## src/rtl/if_id_skid_reg.sv

```systemverilog
// if_id_skid_reg: fetch -> decode pipeline boundary with a 2-entry skid buffer.
//
// Each fetched {pc, instr} beat is captured through a valid/ready handshake and
// presented to decode one cycle later. Nothing is forwarded combinationally from
// if_* to id_*. A second (skid) entry absorbs the beat that is already in flight
// when decode stalls, so if_ready can be a registered output.
//
// Ports:
//   clk, rst        clock; asynchronous active-high reset
//   if_valid        fetch beat valid
//   if_ready        buffer can accept a beat (registered, 0 only while FULL)
//   if_pc/if_instr  fetched beat payload
//   flush           drop all held and incoming beats at the next edge
//   id_valid        decode beat valid
//   id_ready        decode accepts the beat (0 = stall)
//   id_pc           pc of the presented beat (holds last value when idle)
//   id_pc_plus4     id_pc + 4, wrapping
//   id_instr        presented instruction, NOP_INSTR when id_valid = 0
//   id_misaligned   id_pc[1:0] != 0, forced to 0 when id_valid = 0
//
// Optional build macro IFID_PERF_CNT_EN adds saturating counters:
//   stall_cycles    cycles with id_valid & !id_ready
//   bubble_cycles   cycles with !id_valid
//   flush_count     cycles with flush asserted

module if_id_skid_reg #(
   parameter int unsigned         ADDR_W    = 32,
   parameter int unsigned         INSTR_W   = 32,
   parameter logic [INSTR_W-1:0]  NOP_INSTR = '0
) (
   input  logic               clk,
   input  logic               rst,
   input  logic               if_valid,
   output logic               if_ready,
   input  logic [ADDR_W-1:0]  if_pc,
   input  logic [INSTR_W-1:0] if_instr,
   input  logic               flush,
   output logic               id_valid,
   input  logic               id_ready,
   output logic [ADDR_W-1:0]  id_pc,
   output logic [ADDR_W-1:0]  id_pc_plus4,
   output logic [INSTR_W-1:0] id_instr,
   output logic               id_misaligned
`ifdef IFID_PERF_CNT_EN
  ,output logic [31:0]        stall_cycles,
   output logic [31:0]        bubble_cycles,
   output logic [15:0]        flush_count
`endif
);

   typedef enum logic [1:0] {StEmpty, StOne, StFull} state_e;

   state_e               state_q, state_d;
   logic [ADDR_W-1:0]    main_pc_q, main_pc_d;
   logic [INSTR_W-1:0]   main_instr_q, main_instr_d;
   logic [ADDR_W-1:0]    skid_pc_q, skid_pc_d;
   logic [INSTR_W-1:0]   skid_instr_q, skid_instr_d;
   logic                 if_ready_q;
   logic                 accept, retire;

   assign id_valid = (state_q != StEmpty);
   assign if_ready = if_ready_q;
   assign accept   = if_valid & if_ready_q;
   assign retire   = id_valid & id_ready;

   always_comb begin
      state_d      = state_q;
      main_pc_d    = main_pc_q;
      main_instr_d = main_instr_q;
      skid_pc_d    = skid_pc_q;
      skid_instr_d = skid_instr_q;
      if (flush) begin
         // main_pc is left alone so id_pc keeps its last value while idle
         state_d = StEmpty;
      end else begin
         case (state_q)
            StEmpty: begin
               if (accept) begin
                  state_d      = StOne;
                  main_pc_d    = if_pc;
                  main_instr_d = if_instr;
               end
            end
            StOne: begin
               if (accept && retire) begin
                  main_pc_d    = if_pc;
                  main_instr_d = if_instr;
               end else if (accept) begin
                  state_d      = StFull;
                  skid_pc_d    = if_pc;
                  skid_instr_d = if_instr;
               end else if (retire) begin
                  state_d = StEmpty;
               end
            end
            StFull: begin
               if (retire) begin
                  state_d      = StOne;
                  main_pc_d    = skid_pc_q;
                  main_instr_d = skid_instr_q;
               end
            end
            default: state_d = StEmpty;
         endcase
      end
   end

   always_ff @(posedge clk or posedge rst) begin
      if (rst) begin
         state_q      <= StEmpty;
         main_pc_q    <= '0;
         main_instr_q <= NOP_INSTR;
         skid_pc_q    <= '0;
         skid_instr_q <= NOP_INSTR;
         if_ready_q   <= 1'b1;
      end else begin
         state_q      <= state_d;
         main_pc_q    <= main_pc_d;
         main_instr_q <= main_instr_d;
         skid_pc_q    <= skid_pc_d;
         skid_instr_q <= skid_instr_d;
         if_ready_q   <= (state_d != StFull);
      end
   end

   assign id_pc         = main_pc_q;
   assign id_pc_plus4   = main_pc_q + ADDR_W'(4);
   assign id_instr      = id_valid ? main_instr_q : NOP_INSTR;
   assign id_misaligned = id_valid & (main_pc_q[1:0] != 2'b00);

`ifdef IFID_PERF_CNT_EN
   always_ff @(posedge clk or posedge rst) begin
      if (rst) begin
         stall_cycles  <= '0;
         bubble_cycles <= '0;
         flush_count   <= '0;
      end else begin
         if (id_valid && !id_ready && (stall_cycles != '1)) begin
            stall_cycles <= stall_cycles + 32'd1;
         end
         if (!id_valid && (bubble_cycles != '1)) begin
            bubble_cycles <= bubble_cycles + 32'd1;
         end
         if (flush && (flush_count != '1)) begin
            flush_count <= flush_count + 16'd1;
         end
      end
   end
`endif

endmodule

```

## config.mk

```make
export PLATFORM = asap7
export DESIGN_NAME = if_id_skid_reg
export DESIGN_NICKNAME = d
export VERILOG_FILES = /design/src/rtl/if_id_skid_reg.sv
export SDC_FILE = /design/constraint.sdc
export NUM_CORES = 1
export LEC_CHECK = 0
export BUFFER_PORTS_ARGS = -buffer_cell BUFx2_ASAP7_75t_R
export CORE_UTILIZATION = 29
export CORNER = TC
export DETAILED_ROUTE_END_ITERATION = 16
export GPL_ROUTABILITY_DRIVEN = 0
export HOLD_SLACK_MARGIN = 6.0
export PLACE_DENSITY = 0.51
export SLEW_MARGIN = 20
export SYNTH_ARGS = -nofsm -noshare
export SYNTH_HDL_FRONTEND = slang
export SYNTH_SLANG_ARGS = --single-unit
```

## constraint.sdc

```tcl
# times in ps, capacitances in fF
create_clock -name clk -period 1480 [get_ports clk]
set_input_delay 296 -clock clk [delete_from_list [all_inputs] [get_ports clk]]
set_output_delay 296 -clock clk [all_outputs]
set_load 2 [all_outputs]
```

==> run metrics, run 1 <==
initial core utilization between 20% and 30%; Simple-Gate Fraction of Synth Area around an eighth; Nets approximately 1,100; Slew headroom between 20 and 30%; syn_area_per_cell between 0.1 and 0.15 µm²; Synth Register Bits between 100 and 150; CP Data Arrival Time approximately 430 ps; depth of the CTS H-tree 4; kind of critical path flop to output port; worst min path class flop to flop; asr flop ratio synth 100%; post-synthesis sequential area ratio 46.2%; end point of the critical path id_pc_plus4[31]; clock-pin slew on the worst setup and hold paths 15 ps; drt wl/cell 2.35 µm; Fin Setup TNS 0 ps; placed inst area about 130 µm²; Reg-to-Reg Start state_q[0]$_DFF_PP0_; routed wl M3 1.27 mm; Tmin final approximately 730 ps; ANT nets after route 0; maximum root-to-sink buffer count 2; max frequency 1370 MHz; total track usage under 10%; top post-synthesis cells by area DFFASRHQNx1 (46%), AO22x1 (7.8%), OA211x2 (7.1%); Post-synth top flop DFFASRHQNx1; Crit Path Max Fanout 12; first-pass GRT wire length 4.24 mm; Reg2Reg Depth 5; Routed WL 2.80 mm; Num CTS Buffers 17; Die Width 21.2 µm; fillers about 1,900; Worst-Margin Slew roughly 230 ps; sequential cell fraction of total power around 41%; Startpoint Class flop; Crit Reg-Reg Endpoint id_pc[16]$_DFFE_PP0P_; # rows 70; Leakage about 86 nW; DRC errors left 0; DRT Pass-1 Iters 3; post-route design area 130 µm²; Max Cap Violations 0; clock latency on the worst-skew pair ~85 ps; Setup crit start id_pc[2]$_DFFE_PP0P_; Synth Instances 778; Synth-to-Final Area Change 21.4%; Yosys warnings 1; via/cell ratio between 6 and 7; clock tree sinks approximately 130; Worst setup EP type output port; Worst Hold Depth 2; vias in the first global route between 7,000 and 8,000; CTS tree built; Post-CTS Setup Bufs 0; post-synthesis xor/xnor area fraction 2.12%; die area ~450 µm²; largest family of logic cells by synthesized area compound AO/OA/AOI/OAI gates; M2 wire length approximately 1.2 mm; final-report setup violation count 0; Final Cycle Share about half; Post-CTS Hold Buffers 0; Clock Power Share between 20% and 30%; status complete, no violations; grt ovf 0; total power per unit cell area about 2800 nW/µm²; CTS resizes 0; I/O Pins about 170; core area approximately 360 µm²; Psw 0.118 mW; top-count cell post-synth INVx1; Net Sw Frac 32.5%; vias after detailed routing 8,183; largest net degree at the start of global routing 130; Synth top area share about 46%; Slew Limit Fails 0; Die Ht approximately 21 µm; CTS root buffer BUFx4; post-synthesis cell type with the largest combined area DFFASRHQNx1; Diodes inserted 0; DRT iter0 DRCs ~190; post-synth design cell area about 110 µm²; area occupied by multi-input gates approximately 47 µm²; CP Data Required Time 1184 ps; most instantiated cells after synthesis INVx1 (137), DFFASRHQNx1 (131), OA21x2 (72); Reg area around 50 µm²; final hold vios 0; placed wire-length estimate between 1.5 and 2 mm; clk_skew about 4.9 ps; Compound-Gate Fraction of Synth Area ~28%; Internal Power roughly 0.24 mW; share of layout cells above drive strength 1 38.4%; I/O Buffers roughly 170; Max VDD drop 0.747 mV; RSZ-0062 raised after global routing no; Combinational Power Share 30.3%; area share of fa/ha/maj cells after synthesis 0%; post-synth cell types 27; WL M4 approximately 190 µm; FF-to-FF setup slack just under 1000 ps
through the flow:
step | setup WS, ps | power, mW | std cells | util (%) | hold slack (ps)
finish | 750 | 0.362 | 1193 | 36.0 | 70.0
global placement | 845 | 0.260 | 1161 | 34.6 | 70.0
global route | 733 | 0.377 | 1193 | 36.0 | 71.4
floorplan | 685 | 0.232 | 908 | - | 68.5
CTS | 746 | 0.366 | 1193 | 36.0 | 70.2
detailed placement | 842 | 0.261 | 1161 | 34.6 | 70.2
state kept, by name, indices dropped and copies added, names as in the netlist:
signal and flops:
skid_pc_q 32, if_ready 1, id_pc 32, state_q 2, main_instr_q 32, skid_instr_q 32
cells in the final DEF (no fill, tap or decap):
cell type    Yosys  layout
INVx4            0       6
INVx2            0       2
BUFx2           54     168
NOR2x1           5       5
OAI21x1          6       6
XNOR2x1          2       2
AO21x1          65      65
OR4x1           19      19
OA22x2           1       1
XNOR2x2         11      11
BUFx3            6       7
BUFx10           0      18
TIEHIx1          1     131
AO22x1          64      64
BUFx4            0       1
AOI21x1          4       4
INVx5            0       2
XOR2x2           1       1
NAND2x1         66      66
DFFASRHQNx1    131     131
NOR3x1           1       1
NAND3x1          1       1
INVx1          137     134
AND3x1           2       2
INVx3            0       4
AND2x2          39      39
OR3x1           13      13
OR5x1            5       5
OA21x2          72      72
AO31x2           1       1
BUFx8            0       2
OA211x2         65      65
OR2x2            4       4
power by group through the flow:
stage               combinational (mW)  sequential, mW  clock, mW
detailed placement               0.111           0.150          0
global route                     0.116           0.150      0.110
CTS                              0.111           0.148      0.107
global placement                 0.110           0.150          0
finish                           0.110           0.148      0.104
floorplan                       0.0842           0.148          0
logic make-up (layout without fill, tap and decap cells):
group	after synthesis	in the layout
compound gates	278	278
xor+xnor	14	14
buf+inv	199	344
flops	131	131
other cells	1	131
simple gates	155	155
worst max-delay path: stages, from the launching register on:
cell and delay, ps:
DFFASRHQNx1 74, OR4x1 72, OR4x1 84, OR5x1 66, XNOR2x1 25, BUFx2 23
worst min path at each step:
stage                                 startpoint                      endpoint  slack [ps]
floorplan            main_instr_q[0]$_DFFE_PP0P_   main_instr_q[0]$_DFFE_PP0P_          68
global placement       skid_pc_q[12]$_DFFE_PP0P_     skid_pc_q[12]$_DFFE_PP0P_          70
detailed placement  skid_instr_q[10]$_DFFE_PP0P_  skid_instr_q[10]$_DFFE_PP0P_          70
CTS                  skid_instr_q[0]$_DFFE_PP0P_   skid_instr_q[0]$_DFFE_PP0P_          70
global route            skid_pc_q[0]$_DFFE_PP0P_      skid_pc_q[0]$_DFFE_PP0P_          71
finish                  skid_pc_q[0]$_DFFE_PP0P_      skid_pc_q[0]$_DFFE_PP0P_          70
cell type report:
cell class / count / area share (%)
Tie cell: 131 / 4.39
Sequential cell: 131 / 38.1
Multi-Input combinational cell: 447 / 36.0
Tap cell: 140 / 3.13
Timing Repair Buffer: 175 / 9.96
Clock buffer: 21 / 3.06
Inverter: 137 / 4.65
Clock inverter: 11 / 0.715
routing by layer:
| metal | global-route usage, % | part of all wire (%) |
|---|---|---|
| M4 | 2.16 | 6.6 |
| M5 | 2.90 | 4.4 |
| M7 | 0 | 0 |
| M2 | 18.1 | 43 |
| M6 | 0 | 0 |
| M3 | 13.8 | 45 |
Power figures use the tool's default switching activity.
==> run 2, diff against run 1 <==
--- a/config.mk
+++ b/config.mk
@@ -5,13 +5,14 @@
 export SDC_FILE = /design/constraint.sdc
 export NUM_CORES = 1
 export LEC_CHECK = 0
+export ABC_AREA = 1
 export BUFFER_PORTS_ARGS = -buffer_cell BUFx2_ASAP7_75t_R
 export CORE_UTILIZATION = 29
 export CORNER = TC
 export DETAILED_ROUTE_END_ITERATION = 16
 export GPL_ROUTABILITY_DRIVEN = 0
 export HOLD_SLACK_MARGIN = 6.0
-export PLACE_DENSITY = 0.51
+export PLACE_DENSITY = 0.53
 export SLEW_MARGIN = 20
 export SYNTH_ARGS = -nofsm -noshare
 export SYNTH_HDL_FRONTEND = slang
==> constraint.sdc (replaced) <==
# times in ps, capacitances in fF
create_clock -name clk -period 640 [get_ports clk]
set_input_delay 128 -clock clk [delete_from_list [all_inputs] [get_ports clk]]
set_output_delay 128 -clock clk [all_outputs]
set_load 2 [all_outputs]
==> run metrics, run 2 <==
Psw around 0.28 mW; initial core utilization 29.2%; Post-CTS Hold Buffers 0; Max VDD drop between 1.5 and 2 mV; vias after detailed routing 7,622; # rows 72; grt ovf 0; Die Width roughly 22 µm; kind of critical path flop to output port; CP cell instances NOR2x1 > NAND2x1 > NOR2x1 > NAND2x1 > NOR2x1 > XOR2x2 > BUFx2; post-synthesis cell type with the largest combined area DFFASRHQNx1; Crit-path slowest cell DFFASRHQNx1; Num CTS Buffers 17; Net Sw Frac around 33%; WL M4 174 µm; maximum root-to-sink buffer count 2; Synth top area share around 45%; asr flop ratio synth 100%; CP Data Arrival Time between 300 and 400 ps; first-pass GRT wire length roughly 3.8 mm; post-synthesis sequential area ratio between 40 and 50%; M3 Use GR between 10% and 20%; vias in the first global route 7,118; Die Ht about 22 µm; die area roughly 470 µm²; Worst setup EP type output port; total power per unit cell area roughly 6300 nW/µm²; Internal Power ~0.57 mW; Worst Hold Depth 1; Combinational Power Share between 20% and 30%; clk_skew 5.13 ps; final hold vios 0; Crit Path Max Fanout 4; ANT nets after route 0; CP Data Required Time 512 ps; DRT iter0 DRCs between 100 and 150; drt wl/cell around 2.0 µm; sequential cell fraction of total power about two fifths; Worst Hold End skid_pc_q[29]$_DFFE_PP0P_; share of layout cells above drive strength 1 26.0%; post-synth cell types 23; top post-synthesis cells by area DFFASRHQNx1 (45%), NOR2x1 (19%), AOI21x1 (14%); Worst-Margin Slew roughly 250 ps; status complete, no violations; via/cell ratio between 6 and 7; Fin Setup TNS 0 ps; Clock Power Share 30.4%; CTS resizes 0; CTS tree built; Yosys warnings 1; I/O Pins about 170; clock latency on the worst-skew pair approximately 85 ps; RSZ-0062 raised after global routing no; total track usage 6.63%; I/O Buffers roughly 170; crit-path most repeated cell NOR2x1; DRT Pass-1 Iters 4; max frequency between 1500 and 2000 MHz; clock tree sinks about 130; most frequent cells in the layout NOR2x1 (247), BUFx2 (170), AOI21x1 (133); Synth-to-Final Area Change 22.4%; most common cell after layout, fill and taps aside NOR2x1; largest net degree at the start of global routing 80; Leakage 90.1 nW; post-route insts no fill 1,219; Max Cap Violations 0; Startpoint Class flop; routed wl M3 roughly 1.2 mm; depth of the CTS H-tree 4; Diodes inserted 0; slowest stage delay, CP between 70 and 80 ps; FF-to-FF setup slack roughly 240 ps; M2 usage in global routing 15.1%; core area ~380 µm²; M2 wire length roughly 1 mm; syn_area_per_cell between 0.1 and 0.15 µm²; placed insts about 1,200; Reg2Reg Depth 5; GR Util M4 2.30%; clock-pin slew on the worst setup and hold paths around 15 ps; Slew Limit Fails 0; DRC errors left 0; hold_sp skid_pc_q[29]$_DFFE_PP0P_; Routed WL around 2.5 mm; most instantiated cells after synthesis NOR2x1 (247), AOI21x1 (133), DFFASRHQNx1 (131); Post-synth top flop DFFASRHQNx1; Most Used Layer, Global Route M2; Final Cycle Share between 70 and 80%; post-synth design cell area 111 µm²; Post-CTS Setup Bufs 0; Synth Register Bits approximately 130; top-count cell post-synth NOR2x1; Nets roughly 1,100; Tmin final 507 ps; Slew headroom between 20% and 30%; final-report setup violation count 0; Crit Reg-Reg Endpoint skid_pc_q[10]$_DFFE_PP0P_; worst min path class flop to flop; placed wire-length estimate ~1.8 mm; Reg-to-Reg Start state_q[1]$_DFF_PP0_; Synth Instances 785; CTS root buffer BUFx4
[run 2: cell types whose count changed in the layout (fill, tap and decap cells not counted), sizes merged, moves of 13 or more]
cell   before  now
NOR2        5  249
OR4        19    0
NAND2      66   36
AOI21       4  133
XNOR2      13    0
INV       148   53
OR3        13    0
XOR2        1   23
OA211      65    0
OA21       72   35
AO22       64    0
AND2       39    5
[run 2: how the worst max path moves through the flow]
stage / slack (ps) / to / from / cells past startpoint
2_1_floorplan: 13 / if_ready$_DFF_PP1_ / rst / 1
3_3_place_gp: 206 / id_pc[2]$_DFFE_PP0P_ / id_ready / 7
3_5_place_dp: 208 / id_pc[0]$_DFFE_PP0P_ / id_ready / 7
4_1_cts: 124 / id_pc_plus4[31] / id_pc[2]$_DFFE_PP0P_ / 7
5_1_grt: 111 / id_pc_plus4[31] / id_pc[2]$_DFFE_PP0P_ / 7
6_report: 133 / id_pc_plus4[31] / id_pc[2]$_DFFE_PP0P_ / 7
[run 2: cell families after synthesis]
logic type	synth area share, %
compound gates	22.5
xor+xnor	3.32
fa+ha+maj	0.118
buf+inv	5.45
flops	44.7
other cells	0.0394
simple gates	23.9
[run 2: through the flow]
stage,power (mW),hold WS [ps],util (%),instance area (µm²),setup WS [ps]
6_report,0.852,56.9,35.8,136,133
5_1_grt,0.885,58.1,35.8,136,111
4_1_cts,0.862,57.5,35.8,136,124
3_5_place_dp,0.602,57.8,34.4,131,208
3_3_place_gp,0.600,57.1,34.4,131,206
2_1_floorplan,0.534,55.9,-,117,13.4
[run 2: worst max-delay path: cells and delay by family, from the launching register on]
kind	cells	cell delay [ps]
and+or+nand+nor	5	163
DFF	1	70
buffers and inverters	1	20
xor gates and xnor gates	1	36
[run 2: routing by layer]
metal	vias up	share of wire (%)
M7	-	0
M6	0	0
M5	0	4.6
M4	118	7.0
M3	337	47
M2	4230	41
M1	2937	-
[run 2: layout make-up]
type | count | area, µm²
clock inverter | 5 | 0.408
clock buffer | 27 | 4.96
tap | 144 | 4.20
inverter | 48 | 2.19
multi-input combinational | 557 | 55.4
timing repair buffer | 176 | 13.5
fill | 1928 | 244
tie | 131 | 5.73
sequential | 131 | 49.7
[run 2: power groups by stage]
stage	sequential [mW]	combinational, mW	clock [mW]
6_report	0.351	0.242	0.259
5_1_grt	0.356	0.257	0.272
4_1_cts	0.352	0.246	0.264
3_5_place_dp	0.357	0.245	0
3_3_place_gp	0.356	0.244	0
2_1_floorplan	0.352	0.182	0
==> run 3, diff against run 2 <==
--- a/config.mk
+++ b/config.mk
@@ -5,7 +5,7 @@
 export SDC_FILE = /design/constraint.sdc
 export NUM_CORES = 1
 export LEC_CHECK = 0
-export ABC_AREA = 1
+export ABC_AREA = 0
 export BUFFER_PORTS_ARGS = -buffer_cell BUFx2_ASAP7_75t_R
 export CORE_UTILIZATION = 29
 export CORNER = TC
==> constraint.sdc (replaced) <==
# times in ps, capacitances in fF
create_clock -name clk -period 430 [get_ports clk]
set_input_delay 86 -clock clk [delete_from_list [all_inputs] [get_ports clk]]
set_output_delay 86 -clock clk [all_outputs]
set_load 2 [all_outputs]
==> run metrics, run 3 (synthesized netlist as in run 1, its figures left out) <==
CP Data Required Time between 300 and 400 ps; Nets approximately 1,200; total track usage 7.85%; # rows 70; Slew Limit Fails 0; via/cell ratio around 6.7; first-pass GRT wire length approximately 4.4 mm; Final Cycle Share 104%; Worst-Margin Slew about 210 ps; Diodes inserted 0; CP cell instances OR3x2 > OR4x1 > BUFx6f > OR3x1 > XNOR2x2 > BUFx6f; drt wl/cell roughly 2.4 µm; DRT iter0 DRCs 140; final-report setup violation count 14; clock tree sinks between 100 and 150; DRC errors left 0; cell class contributing the biggest share of worst-path delay simple AND/OR/NAND/NOR gates; status finished, violations left; clk_skew about 5 ps; initial core utilization between 20 and 30%; final hold vios 0; Final WS setup -18.0 ps; Num CTS Buffers 17; slowest stage delay, CP 72 ps; Synth-to-Final Area Change 26.6%; Max Cap Violations 0; DRT Pass-1 Iters 4; I/O Pins 168; ANT nets after route 0; placed wire-length estimate between 1.5 and 2 mm; max frequency 2230 MHz; Routed WL just under 3 mm; Startpoint Class flop; total power per unit cell area between 9000 and 10,000 nW/µm²; Reg-to-Reg Start state_q[0]$_DFF_PP0_; kind of critical path flop to output port; vias after detailed routing approximately 8,300; fillers approximately 1,900; Die Ht between 20 and 25 µm; Max VDD drop ~2.9 mV; Tmin final 448 ps; Hold Slack just under 20 ps; area occupied by multi-input gates roughly 47 µm²; Worst setup EP type output port; Leakage approximately 97 nW; Reg area about 50 µm²; largest net degree at the start of global routing between 60 and 70; failing checks negative setup slack; core area approximately 360 µm²; clock-pin slew on the worst setup and hold paths around 16 ps; Pwr Total around 1.3 mW; Die Width about 21 µm; die area around 450 µm²; worst min path class input port to async pin; maximum root-to-sink buffer count 2; most frequent cells in the layout BUFx2 (149), INVx1 (133), DFFASRHQNx1 (131), TIEHIx1 (131), OA21x2 (72); most common cell after layout, fill and taps aside BUFx2; Slew headroom 35.1%; Buf/Inv on CP 2; CTS tree built; Setup crit start id_pc[6]$_DFFE_PP0P_; Crit Path Max Fanout 5; CP Data Arrival Time ~360 ps; Setup WS pre-CTS between 40 and 50 ps; crit-path most repeated cell BUFx6f; I/O Buffers approximately 170; CTS root buffer BUFx4; clock latency on the worst-skew pair 86 ps; share of layout cells above drive strength 1 41.2%; depth of the CTS H-tree 4; RSZ-0062 raised after global routing yes; Crit-path slowest cell DFFASRHQNx1; vias in the first global route 7,729; grt ovf 0
run 3: cell count changes in the layout (fill, tap and decap cells not counted), moves of 21 or more:
cell     delta
AND2x2     +34
AO22x1     +64
AOI21x1   -129
BUFx2      -21
BUFx3      +44
INVx1      +89
NAND2x1    +30
NOR2x1    -243
OA211x2    +65
OA21x2     +37
XOR2x2     -22
run 3: final cells by class:
| type | count | area share, % |
|---|---|---|
| repair buffers | 219 | 13.4 |
| flip-flops and latches | 131 | 36.5 |
| clock buffers | 22 | 3.09 |
| clock inverters | 10 | 0.643 |
| tie cells | 131 | 4.21 |
| inverters | 137 | 4.47 |
| multi-input cells | 447 | 34.6 |
| well taps | 140 | 3.00 |
run 3: layer usage:
metal,global-route usage [%],part of all wire [%],wire (µm)
M7,0,0,0
M6,0,0,0
M5,2.78,4.0,117
M4,2.40,6.4,188
M3,14.8,47,1370
M2,18.6,43,1250
run 3: worst reg2reg max path, stage by stage, from the launching register on:
cell and delay (ps):
DFFASRHQNx1 78, BUFx3 65, NAND2x1 43, BUFx3 54, OA211x2 61, AO22x1 23
run 3: final timing paths:
check / to / slack (ps) / cells after the start
worst min register to register: main_instr_q[19]$_DFFE_PP0P_ / 70 / 2
max in group asynchronous: skid_pc_q[20]$_DFFE_PP0P_ / 270 / 3
worst min-delay path: skid_instr_q[19]$_DFFE_PP0P_ / 20 / 2
worst max register to register: id_pc[13]$_DFFE_PP0P_ / 85 / 5
min in group clk: skid_pc_q[3]$_DFFE_PP0P_ / 24 / 2
worst max-delay path: id_pc_plus4[19] / -18 / 6
run 3: per-stage QoR:
step	instance area, µm²	util, %	instances	setup TNS [ps]
final	136	37.5	1237	-164
after global routing	136	37.5	1237	-374
after CTS	135	37.2	1229	-272
after detailed placement	128	35.2	1178	0
after global placement	128	35.2	1178	0
after floorplan	113	-	908	0
run 3: what timing repair did:
item / CTS / global route
cloned: 1 / 0
setup buffers: 18 / 8
gates resized for setup: 25 / 12
endpoints found under the setup margin: 19 / 43
hold buffers: 0 / 0
pin swaps: 12 / 10
run 3: report_power, final:
group	switching, mW	internal, mW	leakage (nW)	total, mW
Sequential	0.0611	0.443	23.8	0.504
Clock	0.159	0.211	7.21	0.369
Combinational	0.193	0.221	66.0	0.413
Total	0.412	0.874	97.1	1.29
